$ cat src/rtl/cpu_pkg.sv
// rtl/cpu_pkg.sv - shared core widths, reset PC and fetch FSM state encodings
package cpu_pkg;

    localparam int PC_W    = 8;
    localparam int INSTR_W = 16;

    localparam logic [7:0] RESET_PC = 8'h00;

    localparam logic [1:0] S_REQ  = 2'd0;
    localparam logic [1:0] S_WAIT = 2'd1;
    localparam logic [1:0] S_HOLD = 2'd2;
    localparam logic [1:0] S_DROP = 2'd3;

endpackage

$ cat src/rtl/fetch_stage_if.sv
// rtl/fetch_stage_if.sv - instruction memory req/gnt/rvalid bus
interface fetch_stage_if #(
    parameter int PC_W    = cpu_pkg::PC_W,
    parameter int INSTR_W = cpu_pkg::INSTR_W
) ();
    import cpu_pkg::*;

    logic               imem_req;
    logic [PC_W-1:0]    imem_addr;
    logic               imem_gnt;
    logic               imem_rvalid;
    logic [INSTR_W-1:0] imem_rdata;

    modport master (
        output imem_req,
        output imem_addr,
        input  imem_gnt,
        input  imem_rvalid,
        input  imem_rdata
    );

    modport slave (
        input  imem_req,
        input  imem_addr,
        output imem_gnt,
        output imem_rvalid,
        output imem_rdata
    );

endinterface

$ cat src/rtl/fetch_hold_buf.sv
// rtl/fetch_hold_buf.sv - one-entry {instr, pc} buffer parking a response during a decode stall
module fetch_hold_buf #(
    parameter int PC_W    = 8,
    parameter int INSTR_W = 16
) (
    input  logic               clk,
    input  logic               rst,
    input  logic               load_i,
    input  logic               unload_i,
    input  logic               clear_i,
    input  logic [INSTR_W-1:0] instr_i,
    input  logic [PC_W-1:0]    pc_i,
    output logic               valid_o,
    output logic [INSTR_W-1:0] instr_o,
    output logic [PC_W-1:0]    pc_o
);

    logic               valid_q;
    logic [INSTR_W-1:0] instr_q;
    logic [PC_W-1:0]    pc_q;

    // Clear/unload win over load so a redirect can never leave a stale entry behind.
    always_ff @(posedge clk or posedge rst) begin
        if (rst) begin
            valid_q <= 1'b0;
            instr_q <= '0;
            pc_q    <= '0;
        end else if (clear_i || unload_i) begin
            valid_q <= 1'b0;
        end else if (load_i) begin
            valid_q <= 1'b1;
            instr_q <= instr_i;
            pc_q    <= pc_i;
        end
    end

    assign valid_o = valid_q;
    assign instr_o = instr_q;
    assign pc_o    = pc_q;

endmodule

$ cat src/rtl/fetch_stage.sv
// rtl/fetch_stage.sv - PC owner and single-outstanding instruction fetch feeding the IF/ID register
module fetch_stage #(
    parameter int              PC_W     = cpu_pkg::PC_W,
    parameter int              INSTR_W  = cpu_pkg::INSTR_W,
    parameter logic [PC_W-1:0] RESET_PC = PC_W'(cpu_pkg::RESET_PC)
) (
    input  logic               clk,
    input  logic               rst,
    input  logic               stall,
    input  logic               redirect_valid,
    input  logic [PC_W-1:0]    redirect_pc,
    fetch_stage_if.master      imem,
    output logic               if_id_valid,
    output logic [INSTR_W-1:0] if_id_instr,
    output logic [PC_W-1:0]    if_id_pc
);
    import cpu_pkg::*;

    logic [1:0]         state_q, state_d;
    logic [PC_W-1:0]    pc_q, pc_d;
    logic               if_id_valid_q, if_id_valid_d;
    logic [INSTR_W-1:0] if_id_instr_q, if_id_instr_d;
    logic [PC_W-1:0]    if_id_pc_q, if_id_pc_d;

    logic               hb_load, hb_unload, hb_clear, hb_valid;
    logic [INSTR_W-1:0] hb_instr;
    logic [PC_W-1:0]    hb_pc;

    fetch_hold_buf #(
        .PC_W    (PC_W),
        .INSTR_W (INSTR_W)
    ) u_hold_buf (
        .clk      (clk),
        .rst      (rst),
        .load_i   (hb_load),
        .unload_i (hb_unload),
        .clear_i  (hb_clear),
        .instr_i  (imem.imem_rdata),
        .pc_i     (pc_q),
        .valid_o  (hb_valid),
        .instr_o  (hb_instr),
        .pc_o     (hb_pc)
    );

    always_comb begin
        state_d       = state_q;
        pc_d          = pc_q;
        if_id_valid_d = stall ? if_id_valid_q : 1'b0;
        if_id_instr_d = if_id_instr_q;
        if_id_pc_d    = if_id_pc_q;
        hb_load       = 1'b0;
        hb_unload     = 1'b0;
        hb_clear      = 1'b0;

        if (redirect_valid) begin
            // A request already accepted for the old path must be drained in S_DROP.
            pc_d          = redirect_pc;
            if_id_valid_d = 1'b0;
            hb_clear      = 1'b1;
            case (state_q)
                S_REQ:   state_d = imem.imem_gnt    ? S_DROP : S_REQ;
                S_WAIT:  state_d = imem.imem_rvalid ? S_REQ  : S_DROP;
                S_HOLD:  state_d = S_REQ;
                default: state_d = imem.imem_rvalid ? S_REQ  : S_DROP;
            endcase
        end else begin
            case (state_q)
                S_REQ: begin
                    if (imem.imem_gnt) state_d = S_WAIT;
                end
                S_WAIT: begin
                    if (imem.imem_rvalid) begin
                        if (!stall) begin
                            if_id_valid_d = 1'b1;
                            if_id_instr_d = imem.imem_rdata;
                            if_id_pc_d    = pc_q;
                            pc_d          = pc_q + 1'b1;
                            state_d       = S_REQ;
                        end else begin
                            hb_load = 1'b1;
                            state_d = S_HOLD;
                        end
                    end
                end
                S_HOLD: begin
                    if (!stall && hb_valid) begin
                        if_id_valid_d = 1'b1;
                        if_id_instr_d = hb_instr;
                        if_id_pc_d    = hb_pc;
                        hb_unload     = 1'b1;
                        pc_d          = pc_q + 1'b1;
                        state_d       = S_REQ;
                    end
                end
                default: begin
                    if (imem.imem_rvalid) state_d = S_REQ;
                end
            endcase
        end
    end

    always_ff @(posedge clk or posedge rst) begin
        if (rst) begin
            state_q       <= S_REQ;
            pc_q          <= RESET_PC;
            if_id_valid_q <= 1'b0;
            if_id_instr_q <= '0;
            if_id_pc_q    <= '0;
        end else begin
            state_q       <= state_d;
            pc_q          <= pc_d;
            if_id_valid_q <= if_id_valid_d;
            if_id_instr_q <= if_id_instr_d;
            if_id_pc_q    <= if_id_pc_d;
        end
    end

    // Reset leaves state at S_REQ, so the request is masked while rst is held.
    assign imem.imem_req  = (state_q == S_REQ) && !rst;
    assign imem.imem_addr = pc_q;

    assign if_id_valid = if_id_valid_q;
    assign if_id_instr = if_id_instr_q;
    assign if_id_pc    = if_id_pc_q;

endmodule

$ cat src/flat_wrapper.sv
// flat-port wrapper written by rule: the top's interface ports become plain ports
module fetch_stage_flat import cpu_pkg::*;
#(
    parameter int              PC_W     = cpu_pkg::PC_W,
    parameter int              INSTR_W  = cpu_pkg::INSTR_W,
    parameter logic [PC_W-1:0] RESET_PC = PC_W'(cpu_pkg::RESET_PC)
)
  (clk, rst, stall, redirect_valid, redirect_pc, if_id_valid, if_id_instr, if_id_pc, imem_imem_req, imem_imem_addr, imem_imem_gnt, imem_imem_rvalid, imem_imem_rdata);
  fetch_stage_if #(.PC_W(PC_W), .INSTR_W(INSTR_W)) imem_i ();
  input  logic clk;
  input  logic rst;
  input  logic stall;
  input  logic redirect_valid;
  input  logic [PC_W-1:0] redirect_pc;
  output logic if_id_valid;
  output logic [INSTR_W-1:0] if_id_instr;
  output logic [PC_W-1:0] if_id_pc;
  output wire logic [$bits(imem_i.imem_req)-1:0] imem_imem_req;
  output wire logic [$bits(imem_i.imem_addr)-1:0] imem_imem_addr;
  input wire logic [$bits(imem_i.imem_gnt)-1:0] imem_imem_gnt;
  input wire logic [$bits(imem_i.imem_rvalid)-1:0] imem_imem_rvalid;
  input wire logic [$bits(imem_i.imem_rdata)-1:0] imem_imem_rdata;
  assign imem_imem_req = imem_i.imem_req;
  assign imem_imem_addr = imem_i.imem_addr;
  assign imem_i.imem_gnt = imem_imem_gnt;
  assign imem_i.imem_rvalid = imem_imem_rvalid;
  assign imem_i.imem_rdata = imem_imem_rdata;
  fetch_stage #(.PC_W(PC_W), .INSTR_W(INSTR_W), .RESET_PC(RESET_PC)) u_core (.clk(clk), .rst(rst), .stall(stall), .redirect_valid(redirect_valid), .redirect_pc(redirect_pc), .imem(imem_i), .if_id_valid(if_id_valid), .if_id_instr(if_id_instr), .if_id_pc(if_id_pc));
endmodule
$ cat config.mk
export PLATFORM = asap7
export DESIGN_NAME = fetch_stage_flat
export DESIGN_NICKNAME = d
export VERILOG_FILES = /design/src/rtl/cpu_pkg.sv /design/src/rtl/fetch_stage_if.sv /design/src/rtl/fetch_hold_buf.sv /design/src/rtl/fetch_stage.sv /design/src/flat_wrapper.sv
export SDC_FILE = /design/constraint.sdc
export NUM_CORES = 1
export LEC_CHECK = 0
export BUFFER_PORTS_ARGS = -buffer_cell BUFx3_ASAP7_75t_R
export CAP_MARGIN = 20
export CORE_ASPECT_RATIO = 0.8
export CORE_UTILIZATION = 40
export CORNER = BC
export DETAILED_ROUTE_END_ITERATION = 12
export GPL_TIMING_DRIVEN = 0
export PLACE_DENSITY = 0.62
export REMOVE_ABC_BUFFERS = 1
export SYNTH_ARGS = -nofsm -noshare
export SYNTH_HDL_FRONTEND = slang
export SYNTH_SLANG_ARGS = --single-unit
export TNS_END_PERCENT = 10
$ cat constraint.sdc
# times in ps, capacitances in fF
create_clock -name clk -period 195 [get_ports clk]
set_input_delay 0 -clock clk [delete_from_list [all_inputs] [get_ports clk]]
set_output_delay 0 -clock clk [all_outputs]
set_load 0.5 [all_outputs]
==> results of run 1 <==
state kept, by name (all words and copies together), names as in the netlist:
signal,cells
u_core.if_id_instr,16
u_core.u_hold_buf.instr_o,16
u_core.if_id_pc,8
u_core.imem.imem_addr,8
u_core.u_hold_buf.pc_o,8
u_core.state_q,2
u_core.if_id_valid,1
u_core.u_hold_buf.valid_o,1
report_power, final:
part	total, mW	switching (mW)	internal (mW)	leakage, nW
Combinational	0.970	0.380	0.590	25.9
Sequential	0.856	0.120	0.736	7.04
Clock	0.356	0.162	0.194	1.28
Total	2.18	0.661	1.52	34.2
cells by family after synthesis:
kind of cell	after synthesis	share of synthesized area (%)
and+or+nand+nor	90	18.1
other	1	0.0978
buffers and inverters	60	7.75
AOI/OAI and AO/OA	90	20.8
xor gates and xnor gates	7	2.51
DFF	60	50.8
synthesized netlist by cell type:
master	n	share of area, %
AO21x2	2	0.46
OAI21x1	1	0.26
TIEHIx1	1	0.098
AO221x1	1	0.33
XNOR2x2	7	2.5
NOR2x1	18	3.5
DFFASRHQNx1	60	51
AOI211x1	9	3.5
BUFx2	11	1.8
AO21x1	46	9.0
BUFx3	4	0.78
INVx2	1	0.13
OR5x1	1	0.26
OA211x2	4	1.0
INVx1	40	3.9
INVx3	1	0.16
NAND2x1	27	5.3
NOR3x1	1	0.36
BUFx6f	3	0.98
AND4x1	1	0.23
AND2x4	1	0.33
OR3x1	1	0.20
OR4x1	2	0.46
OA21x2	27	6.2
AND2x2	33	6.5
AND3x1	5	0.98
per-layer routing:
layer	GRT usage (%)	part of all wire, %	wire length [um]	vias to the layer above
M6	0	0	0	0
M2	15.3	38	349	1893
M7	0	0	0	-
M5	3.04	5.3	49	0
M1	-	-	-	1360
M3	15.1	50	457	158
M4	3.06	6.6	61	52
what timing repair did:
action	in CTS	in global routing
endpoints found under the setup margin	50	55
resized for setup	6	1
hold buffers	84	1
hold endpoints to repair	64	1
setup buffers	7	3
pin swaps	10	1
gates cloned	1	0
through the flow:
stage / util [%] / setup WS, ps / area, sq um / cells / hold slack (ps)
final: 59.1 / 5.43 / 63.8 / 596 / 1.75
after global routing: 59.1 / 3.42 / 63.8 / 596 / 0.223
after CTS: 58.7 / -2.43 / 63.4 / 592 / 0.00378
after detailed placement: 50.4 / -94.3 / 54.4 / 485 / 16.2
after global placement: 49.3 / -96.9 / 53.2 / 480 / 16.3
after floorplan: - / -66.5 / 45.7 / 349 / -5.42
worst max-delay path: cells and delay by family, from the launching register on:
| family | cells | cell delay (ps) |
|---|---|---|
| AOI/OAI and AO/OA | 1 | 17 |
| buffers and inverters | 2 | 41 |
| and+or+nand+nor | 2 | 59 |
| DFF | 1 | 50 |
layout make-up:
| cell class | count | area [sq um] |
|---|---|---|
| sequential | 60 | 22.7 |
| clock inverter | 1 | 0.0729 |
| inverter | 42 | 1.91 |
| tie | 60 | 2.62 |
| fill | 559 | 44.2 |
| clock buffer | 14 | 1.59 |
| multi-input combinational | 188 | 18.8 |
| tap | 68 | 1.98 |
| timing repair buffer | 163 | 14.1 |
path summary, 6_finish.rpt:
| path | start | to | depth (start not counted) | slack [ps] |
|---|---|---|---|---|
| worst max-delay path | u_core.state_q[0]$_DFFE_PP0P_ | u_core.u_hold_buf.instr_o[0]$_DFFE_PP0P_ | 5 | 5 |
| worst min-delay path | redirect_pc[6] | u_core.imem.imem_addr[6]$_DFFE_PP0P_ | 5 | 2 |
| worst max register to register | u_core.state_q[0]$_DFFE_PP0P_ | u_core.u_hold_buf.instr_o[0]$_DFFE_PP0P_ | 5 | 5 |
| worst min register to register | u_core.if_id_pc[6]$_DFFE_PP0P_ | u_core.if_id_pc[6]$_DFFE_PP0P_ | 2 | 48 |
| max in group asynchronous | rst | u_core.if_id_valid$_DFF_PP0_ | 6 | 151 |
| min in group asynchronous | rst | u_core.if_id_instr[6]$_DFFE_PP0P_ | 6 | 7 |
==> flow_results.org, run 1 <==
** Status
- The run finished with clean final reports.

** STA
- Counting I/O delays and the setup requirement, the final critical path takes 190 ps.
- The final critical path takes up 97.2% of the cycle.
- Number of failing hold endpoints at the final stage :: 0
- In the final timing run, aggregate negative setup slack is 0 ps.
- Unrepaired setup endpoints after global routing :: no
- Maximum clock frequency :: 5.28 GHz
- For the pin with the worst max-slew slack, the measured transition is 73.5 ps.
- Headroom to the max-slew limit :: 77.0%
- Setup violations remaining at the end of the flow were counted as 0.
- Final max-slew violation count :: 0
- Across the routed clock network, the largest skew measured is 2.33 ps.

** Route
- The first detailed-routing pass ran for 3 iterations.
- The final layout contains routed wiring with a total length of 918 um.
- Avg WL per Cell :: 1.54 um
- The count of nets left with antenna violations once routing finished came out at 0.
- Iteration-0 DRC count of the detailed router :: 86
- Average vias per placed instance :: 5.81
- Vias after detailed routing :: 3463
- Count of unresolved DRC violations after routing :: 0

** Cells and area
- Count of nets after finishing :: 554
- Top library cells by usage in the layout, fill and taps aside :: BUFx2, BUFx3, DFFASRHQNx1, TIEHIx1, AO21x1
- Fraction of layout cells with a size suffix above 1 :: 49.2%
- The number of antenna diodes in the final layout is 0.
- Area Overhead vs Synth :: 42.7%
- Most common cell after layout, fill and taps aside :: BUFx2

** Floorplanning
- Measured along the y axis, the die boundary spans 11.5 um.
- After floorplanning, the core was divided into 34 placement rows.
- Floorplan die width :: 13.8 um
- Pin placement for this block handled 64 I/O pins.
- The die covers 158 sq um.
- Starting density of the core :: 41.4%
- Total core area :: 108 sq um

** Synth
- Synthesis handed over a netlist of 308 instances.
- For this run, the number of Yosys warnings is 1.
- Yosys cell types :: 26
- Synthesis inferred 60 register bits.
- In this run the cell area of the synthesized design comes to 44.7 sq um.
- Part of the Yosys area used for sequential elements :: 50.8%
- In this run the mean area of a mapped cell was 0.145 sq um.

** Clocking
- CTS tree :: done
- After clock tree synthesis, the clock-pin slew on the worst setup and hold paths is 15 ps.
- The clock net in this run drives a total of 60 sinks.
- For the worst-skew pair, the clock arrives at the later sink with an insertion delay of 45 ps.
- The longest clock path from root to sink contains 2 buffers.
- The cell sitting at the root of the clock tree is a BUFx4.
- Clock tree synthesis inserted a total of 9 buffers.
- The H-tree was split into 3 levels.

** Pwr
- Overall power :: 2.18 mW
- Summed over all cells, the static leakage comes to 34.2 nW.
- Power per standard cell area :: 34200 mW/mm^2
- IR analysis of the VDD net gives a maximum drop of 6.94 mV.

** Global route
- The number of global-route vias before repair came to 3366.
- Gr ovfl total :: 0
- Global routing used 7.44% of the available tracks across all layers.
- The first global-routing pass estimated 1.53 mm of wire.
- Pin count of the biggest net entering global routing :: 41

** Worst setup path
- STA classifies the critical path endpoint as a flop.
- The worst setup path is launched from a flop.
- Of all nets on the critical path, the largest fanout is 18.
- Crit Path Category :: reg2reg
- Ordered cell list for the critical path :: BUFx6f, OR5x2, BUFx12f, NAND2x1, OA21x2
- At the worst endpoint, the required time is 227 ps.
- On the worst path, the slowest cell contributes a delay of 50 ps.
- Arr. time, crit path :: 222 ps
- Slowest-stage cell, CP :: DFFASRHQNx1

** Placement
- Final GP Congestion :: 0.517
- Detailed placement finished with a half-perimeter wire length of 576 um.
- Total of buffers placed on input and output ports :: 63

** Run
- Max-capacitance violation count :: 0

** Hold path
- The worst hold path belongs to the class in2reg.
Power figures use the tool's default switching activity.
==> inputs of run 2 (changes only) <==
SETUP_SLACK_MARGIN = 50.0   (was default)
==> run 2 against run 1 <==
Wire length grew 2.1%. Sequential power is essentially flat. Register-to-register slack improved by 4 ps. Die area stayed put. Utilization grew 0.73 points. Hold slack better by 0.13 ps. Sequential share of layout area decreased by 0.43 points. Clock skew rose by 0.13 ps. Global-route usage increased by 0.19 points. Total power grew 0.62%. Maximum frequency grew 2.3%. Critical path type unchanged. Largest cell class unchanged.
==> flow_results.org, run 2 (synthesized netlist as in run 1, its figures left out) <==
** Run
- The number of max-cap violations was 0 (unchanged).

** Pwr
- Static Leakage :: 35.2 nW (+3.1%)
- The maximum vdd ir drop was 6.96 mV (+0.32%).
- The power density over cell area was 34000 mW/mm^2 (-0.60%).
- The total power came to 2.20 mW (+0.62%).

** Hold path
- Worst hold path stage count :: 5 (unchanged)
- The path class of the tightest hold or removal check is in2reg.
- Endpoint of the worst hold-timing path :: u_core.imem.imem_addr[2]$_DFFE_PP0P_
- The worst hold path begins at redirect_pc[2].

** Worst setup path
- Critical path capture point type :: flop
- Traced cell by cell, the critical path runs through BUFx3, OR5x2, BUFx12f, NAND2x1, OA21x2.
- For this design, the slowest cell found on the critical path is DFFASRHQNx1.
- Worst Reg2Reg Path Length in Cells :: 5 (unchanged)
- The maximum fanout count along the critical path came to 18 (unchanged).
- Crit Path Category :: reg2reg
- Reg-to-reg startpoint :: u_core.state_q[0]$_DFFE_PP0P_
- Setup slack of the worst register-to-register path :: 10 ps (+4 ps)
- The endpoint required time on the critical path came to 227 ps (about the same).
- Capture point of the worst reg-to-reg path :: u_core.u_hold_buf.instr_o[0]$_DFFE_PP0P_
- The data arrival time of the worst path came to 218 ps (-4 ps).
- The delay of the slowest cell on the worst path came to 49 ps (about the same).
- Worst setup SP type :: flop

** Cells and area
- The number of nets in the final layout was 562 (+1.4%).
- Fraction of layout cells with a size suffix above 1 :: 50.0% (+0.76 points)
- The top cell types in the final layout, fill and taps aside, are BUFx2, BUFx3, DFFASRHQNx1, TIEHIx1, AO21x1.
- The total inserted antenna cells is 0 (unchanged).
- The final core utilization is 59.8% (+0.73 points).
- The library cell used most frequently in the layout, excluding fill and tap cells, is BUFx2.
- Compared with the post-synthesis result, the final layout area differs by 44.4%.
- The post-route cell area was 64.6 sq um (+1.2%).

** Route
- Avg WL per Cell :: 1.55 um (+0.72%)
- Count of unresolved DRC violations after routing :: 0 (unchanged)
- Vias after detailed routing :: 3472 (+0.26%)
- Average vias per placed instance :: 5.75 (-1.1%)
- Final routed wirelength across all metal layers :: 937 um (+2.1%)
- Iteration-0 DRC count of the detailed router :: 101 (+17%)
- The iteration count of the initial detailed-routing pass was 4 (+1).
- The final antenna-violating net count came to 0 (unchanged).

** Floorplanning
- The initial core utilization is 41.4% (unchanged).
- Total core area :: 108 sq um (unchanged)
- The number of cell rows came to 34 (unchanged).
- The horizontal die dimension was 13.8 um (unchanged).
- The floorplan die area was 158 sq um (unchanged).
- Top-level port count :: 64 (unchanged)
- Height of the die :: 11.5 um (unchanged)

** Clocking
- Later-pin clock latency in the skew report :: 45 ps (about the same)
- Sink count of the clock tree :: 60 (unchanged)
- Htree depth :: 3 (unchanged)
- The buffer depth of the longest clock path was 2 (unchanged).
- Cell chosen for the clock root :: BUFx4
- CTS tree :: done
- The number of clock buffers inserted by TritonCTS was 9 (unchanged).
- The clock-pin slew reported for the worst setup and hold paths after clock tree synthesis was 15 ps (about the same).

** Global route
- The global routing stage identified its most utilized layer as M3.
- The first-pass GRT wire length was 1.57 mm (+2.5%).
- The total track usage was 7.63% (+0.19 points).
- The M3 global-route usage was 15.7% (+0.61 points).
- Pin count of the biggest net entering global routing :: 41 (unchanged)
- Gr ovfl total :: 0 (unchanged)
- The M2 capacity usage during global routing came to 15.5% (+0.26 points).
- The number of global-route vias before repair came to 3458 (+2.7%).
- M4 GRT Util :: 3.09% (+0.025 points)

** Placement
- Hpwl dp :: 576 um (unchanged)
- Pre-CTS setup slack :: -94.3 ps (unchanged)
- Post-detailed-placement cell area :: 54.4 sq um (unchanged)
- The placer's final routability congestion estimate came to 0.517 (unchanged).
- The number of buffers inserted by port buffering came to 63 (unchanged).

** STA
- The portion of the clock cycle consumed by the worst path in the final layout is 95.1% (-2.1 points).
- The worst slew margin relative to its limit is 77.4% (+0.33 points).
- Worst Skew :: 2.46 ps (+0.135 ps)
- The upper clock frequency limit came to 5.39 GHz (+2.3%).
- The worst slack on hold paths was 1.88 ps (+0.129 ps).
- The number of setup violations in the final report is 0 (unchanged).
- Final max-slew violation count :: 0 (unchanged)
- The post-route worst setup slack was 9.62 ps (+4.19 ps).
- Worst-margin pin slew :: 72.4 ps (-1.05 ps)
- Setup repair after global routing could not meet its margin everywhere.
- The clock period minus worst slack is 185 ps (-4.19 ps).
- Number of failing hold endpoints at the final stage :: 0 (unchanged)

** Status
- Status :: finished clean
==> run 2: cell types whose count changed in the layout (fill, tap and decap cells not counted) <==
cell / previous run / this run
BUFx3: 67 / 74
BUFx4f: 1 / 0
BUFx6f: 6 / 8
==> run 2: routing by layer <==
layer | wire, um | vias up
M7 | 0 | -
M6 | 0 | 0
M5 | 48 | 0
M4 | 67 | 51
M3 | 473 | 153
M2 | 347 | 1892
M1 | - | 1376
==> run 2: worst max-delay path by stage <==
stage | startpoint | endpoint | slack (ps)
floorplan | u_core.state_q[1]$_DFFE_PP0P_ | u_core.u_hold_buf.instr_o[0]$_DFFE_PP0P_ | -66
global placement | u_core.state_q[1]$_DFFE_PP0P_ | u_core.u_hold_buf.instr_o[8]$_DFFE_PP0P_ | -97
detailed placement | u_core.state_q[0]$_DFFE_PP0P_ | u_core.imem.imem_addr[0]$_DFFE_PP0P_ | -94
CTS | u_core.state_q[0]$_DFFE_PP0P_ | u_core.u_hold_buf.instr_o[0]$_DFFE_PP0P_ | 12
global route | u_core.state_q[0]$_DFFE_PP0P_ | u_core.u_hold_buf.pc_o[7]$_DFFE_PP0P_ | 5
finish | u_core.state_q[0]$_DFFE_PP0P_ | u_core.u_hold_buf.instr_o[0]$_DFFE_PP0P_ | 10
==> run 2: critical path: cells and delay by family (launching register included) <==
family / cells / cell delay (ps)
AO/OA/AOI/OAI: 1 / 17
AND/OR/NAND/NOR: 2 / 58
flip-flops: 1 / 49
buffers and inverters: 2 / 41
==> run 2: metrics by stage <==
| stage | std cells | setup TNS, ps |
|---|---|---|
| CTS | 601 | 0 |
| detailed placement | 485 | -2517 |
| floorplan | 349 | -2687 |
| global route | 604 | 0 |
| global placement | 480 | -4450 |
| finish | 604 | 0 |
==> run 2: final cells by class <==
class,count,area [sq um]
multi-input combinational,188,18.8
fill,559,43.4
clock buffer,14,1.59
inverter,42,1.91
clock inverter,1,0.0729
tap,68,1.98
tie,60,2.62
timing repair buffer,171,14.9
sequential,60,22.7
==> run 2: report_power, final <==
part	switching (mW)	leakage (nW)	internal (mW)
Sequential	0.119	7.04	0.736
Combinational	0.385	26.9	0.600
Clock	0.162	1.28	0.194
Total	0.666	35.2	1.53
==> run 2: repair_timing <==
action / 4_1_cts / 5_1_grt
gates resized for setup: 8 / 0
endpoints found under the setup margin: 59 / 60
pin swaps: 4 / 0
gates cloned: 2 / 0
endpoints found under the hold margin: 64 / 1
setup buffers: 16 / 2
hold buffers: 83 / 1
==> inputs of run 3 (changes only) <==
ABC_AREA = 1   (was default)
==> run 3 against run 2 <==
Die area up 5.5%. Synthesized area up 6.5%. Largest cell class unchanged. Clock power up 9.9%. Via count up 6.4%. Sequential cell count unchanged. Synthesized cell count up 10%. Setup slack better by 3.8 ps.
==> flow_results.org, run 3 <==
** Synth
- Xor and xnor area share after synthesis :: 1.35% (-1.2 points)
- The number of register bits inferred by synthesis is 60 (unchanged).
- Top cells by instance count after synthesis :: DFFASRHQNx1, NOR2x1, AO21x1
- The number of distinct standard cells referenced by the synthesized netlist came to 23 (-12%).
- Fraction of the mapped netlist area in simple logic gates :: 21.4% (+3.3 points)
- Arithmetic-cell share of the synthesized area counting full adders, half adders and majority gates :: 0% (unchanged)
- The average instance area after synthesis is 0.140 sq um (-3.5%).
- Most numerous cell in the Yosys netlist :: DFFASRHQNx1
- The share of synthesized flip-flops with an asynchronous set or reset is 100% (unchanged).
- The count of mapped cells out of synthesis was 340 (+10%).
- The compound-gate portion of the synthesized area was 20.7% (-0.077 points).
- The proportion of netlist area held by the largest area contributor is 47.7% (-3.1 points).
- Synth top area cells :: DFFASRHQNx1, NOR2x1, AO21x1, NAND2x1, OAI21x1
- Library cell occupying the most area in the post-synthesis netlist :: DFFASRHQNx1
- The netlist area before placement is 47.7 sq um (+6.5%).
- After synthesis, the largest family of logic cells by area is simple AND/OR/NAND/NOR gates.
- Main flop type after synthesis :: DFFASRHQNx1
- The proportion of synthesized chip area in sequential cells is 47.7% (-3.1 points).
- The count of synthesis-stage warnings from yosys came to 1 (unchanged).

** Global route
- Global-route wire length before repair :: 1.62 mm (+3.6%)
- M2 track demand over resource in global routing :: 16.4% (+0.87 points)
- M2 is the most crowded layer.
- Global-route usage over all layers :: 7.62% (about the same)
- The M3 global-route usage is 15.3% (-0.40 points).
- Pin count of the biggest net entering global routing :: 42 (+2.4%)
- The overflow left after global routing is 0 (unchanged).
- The M4 global-route usage was 3.46% (+0.37 points).
- The number of global-route vias before repair is 3641 (+5.3%).

** Cells and area
- The layout filler cell count is 648 (+16%).
- The share of cells above drive strength 1 is 39.8% (-10 points).
- Antenna fix cells :: 0 (unchanged)
- Most common cell after layout, fill and taps aside :: BUFx2
- The post-route cell area was 69.9 sq um (+8.2%).
- The final core utilization came to 60.9% (+1.1 points).
- From synthesis to final layout, the design area changed by 46.7%.
- Top library cells by usage in the layout, fill and taps aside :: BUFx2, BUFx3, DFFASRHQNx1, TIEHIx1, NOR2x1
- Count of nets after finishing :: 605 (+7.7%)

** Route
- Count of unresolved DRC violations after routing :: 0 (unchanged)
- Vias after detailed routing :: 3694 (+6.4%)
- The total routed wirelength is 1.00 mm (+6.8%).
- Avg WL per Cell :: 1.54 um (-0.73%)
- The number of vias per cell came to 5.68 (-1.1%).
- The post-route M2 wirelength came to 397 um (+14%).
- The iteration count of the initial detailed-routing pass was 2 (-2).
- Detail Route M4 WL :: 88 um (+31%)
- The final antenna-violating net count came to 0 (unchanged).
- The total M3 wirelength after detailed routing is 486 um (+2.7%).
- Iteration-0 DRC count of the detailed router :: 52 (-49%)

** Worst setup path
- The count of buffer and inverter cells on the critical path is 3 (+1).
- The endpoint required time on the critical path was 235 ps (+8 ps).
- The register-to-register setup slack is 13 ps (+4 ps).
- Arr. time, crit path :: 222 ps (+4 ps)
- Capture point of the worst reg-to-reg path :: u_core.if_id_instr[4]$_DFFE_PP0P_
- Worst Reg2Reg Path Length in Cells :: 8 (+3)
- Worst setup SP type :: flop
- Ordered cell list for the critical path :: BUFx3, NAND2x2, BUFx12f, BUFx3, NOR2x1, AO21x1, NAND2x2, OAI21x1
- The delay of the slowest cell on the worst path is 51 ps (+2 ps).
- On the critical path, the stage with the largest delay is an instance of DFFASRHQNx1.
- In this run the critical register-to-register path is launched from u_core.state_q[0]$_DFFE_PP0P_.
- Endpoint of the worst setup timing path :: u_core.if_id_instr[4]$_DFFE_PP0P_
- Crit Path Category :: reg2reg
- The maximum fanout count along the critical path came to 12 (-6).
- The critical path depth came to 8 (+3).
- Worst Setup SP :: u_core.state_q[0]$_DFFE_PP0P_
- The worst setup path is captured at a flop.
- The kind of cell with the highest combined delay along the critical path is buffers and inverters.

** Hold path
- Path class of the lowest-slack min-delay path :: in2async

** Placement
- Hpwl dp :: 627 um (+8.8%)
- The number of buffers inserted by port buffering came to 63 (unchanged).
- Post-detailed-placement cell area :: 58.0 sq um (+6.5%)
- The worst slack at placement came to -15.8 ps (+78.5 ps).
- Final GP Congestion :: 0.518 (+0.17%)

** Clocking
- CTS tree :: done
- The insertion delay to the later sink of the worst-skew pair is 45 ps (about the same).
- The number of clock buffers inserted by TritonCTS is 9 (unchanged).
- Bufs on Longest Clock Path :: 2 (unchanged)
- The tree is rooted in a BUFx4.
- The clock sink total came to 60 (unchanged).
- The level count of the clock H-tree is 3 (unchanged).
- The clock-pin slew reported for the worst setup and hold paths after clock tree synthesis is 14 ps (about the same).

** STA
- The number of hold-slack violations in the final timing report came to 0 (unchanged).
- Headroom to the max-slew limit :: 78.0% (+0.63 points)
- Fin Hold WS :: 1.01 ps (-0.863 ps)
- The clock period minus worst slack was 182 ps (-3.79 ps).
- The maximum clock skew at final layout came to 2.55 ps (+0.0831 ps).
- Worst-margin pin slew :: 70.4 ps (-2.01 ps)
- The upper clock frequency limit was 5.51 GHz (+2.1%).
- The post-route worst setup slack came to 13.4 ps (+3.79 ps).
- Period Utilization, post-route :: 93.1% (-1.9 points)
- Setup repair after global routing could not meet its margin everywhere.
- Final setup violation count :: 0 (unchanged)
- Final max-slew violation count :: 0 (unchanged)

** Pwr
- The static leakage is 37.6 nW (+6.6%).
- Maximum VDD drop :: 7.06 mV (+1.4%)
- The power density over cell area came to 33100 mW/mm^2 (-2.5%).

** Status
- The flow ran to the end, and the final reports show no timing, DRC or antenna violations.

** Floorplanning
- Cell Rows :: 35 (+2.9%)
- Top-level port count :: 64 (unchanged)
- Die Outline Area :: 167 sq um (+5.5%)
- The placeable core region came to 115 sq um (+6.2%).
- Height of the die :: 11.8 um (+2.6%)
- Floorplan die width :: 14.2 um (+2.7%)
- The initial core utilization is 41.5% (+0.11 points).

** Run
- The number of max-cap violations was 0 (unchanged).
run 3: cells by family (layout without fill, tap and decap cells):
| logic type | after synthesis | in the layout |
|---|---|---|
| AND/OR/NAND/NOR | 115 | 116 |
| flip-flops | 60 | 60 |
| XOR/XNOR | 4 | 4 |
| other | 1 | 60 |
| buffers and inverters | 63 | 243 |
| AO/OA/AOI/OAI | 97 | 97 |
run 3: timing repair:
action / CTS / global route
resized for setup: 23 / 6
gates cloned: 3 / 3
setup endpoints to repair: 59 / 63
setup buffers: 12 / 3
hold buffers: 88 / 0
hold endpoints to repair: 67 / 0
pin swaps: 8 / 8
run 3: routing by layer:
layer | share of wire (%) | vias to the layer above
M2 | 40 | 2018
M1 | - | 1472
M5 | 2.9 | 0
M4 | 8.8 | 33
M7 | 0 | -
M3 | 49 | 171
M6 | 0 | 0
run 3: per-stage QoR:
stage | cells | setup TNS, ps | total power, mW
3_5_place_dp | 525 | -244 | 1.79
5_1_grt | 650 | 0 | 2.40
2_1_floorplan | 382 | -4403 | 1.52
3_3_place_gp | 515 | -6375 | 1.77
4_1_cts | 644 | 0 | 2.30
6_report | 650 | 0 | 2.31
run 3: worst min-delay path by stage:
stage	slack (ps)	start	cells after the start	to
floorplan	0.7	redirect_valid	2	u_core.imem.imem_addr[6]$_DFFE_PP0P_
global placement	15	imem_imem_rdata[10]	2	u_core.u_hold_buf.instr_o[10]$_DFFE_PP0P_
detailed placement	15	rst	2	u_core.if_id_instr[0]$_DFFE_PP0P_
CTS	0.9	rst	5	u_core.if_id_instr[0]$_DFFE_PP0P_
global route	0.2	rst	5	u_core.if_id_instr[0]$_DFFE_PP0P_
finish	1	rst	5	u_core.if_id_instr[0]$_DFFE_PP0P_
run 3: report_power, final:
group	switching [mW]	internal [mW]
Sequential	0.185	0.750
Clock	0.163	0.227
Combinational	0.430	0.559
Total	0.778	1.54
run 3: final cells by class:
class / instances / area, sq um / share of cell area, %
sequential: 60 / 22.7 / 32.5
multi-input combinational: 217 / 21.7 / 31.1
timing repair buffer: 181 / 16.9 / 24.1
tie: 60 / 2.62 / 3.75
inverter: 46 / 2.06 / 2.94
tap: 70 / 2.04 / 2.92
clock buffer: 16 / 1.85 / 2.65
run 3: worst reg2reg max path: stages, from the launching register on:
cell and delay [ps]:
DFFASRHQNx1 51, BUFx3 21, NAND2x2 13, BUFx12f 15, BUFx3 22, NOR2x1 16, AO21x1 21, NAND2x2 10
OAI21x1 8
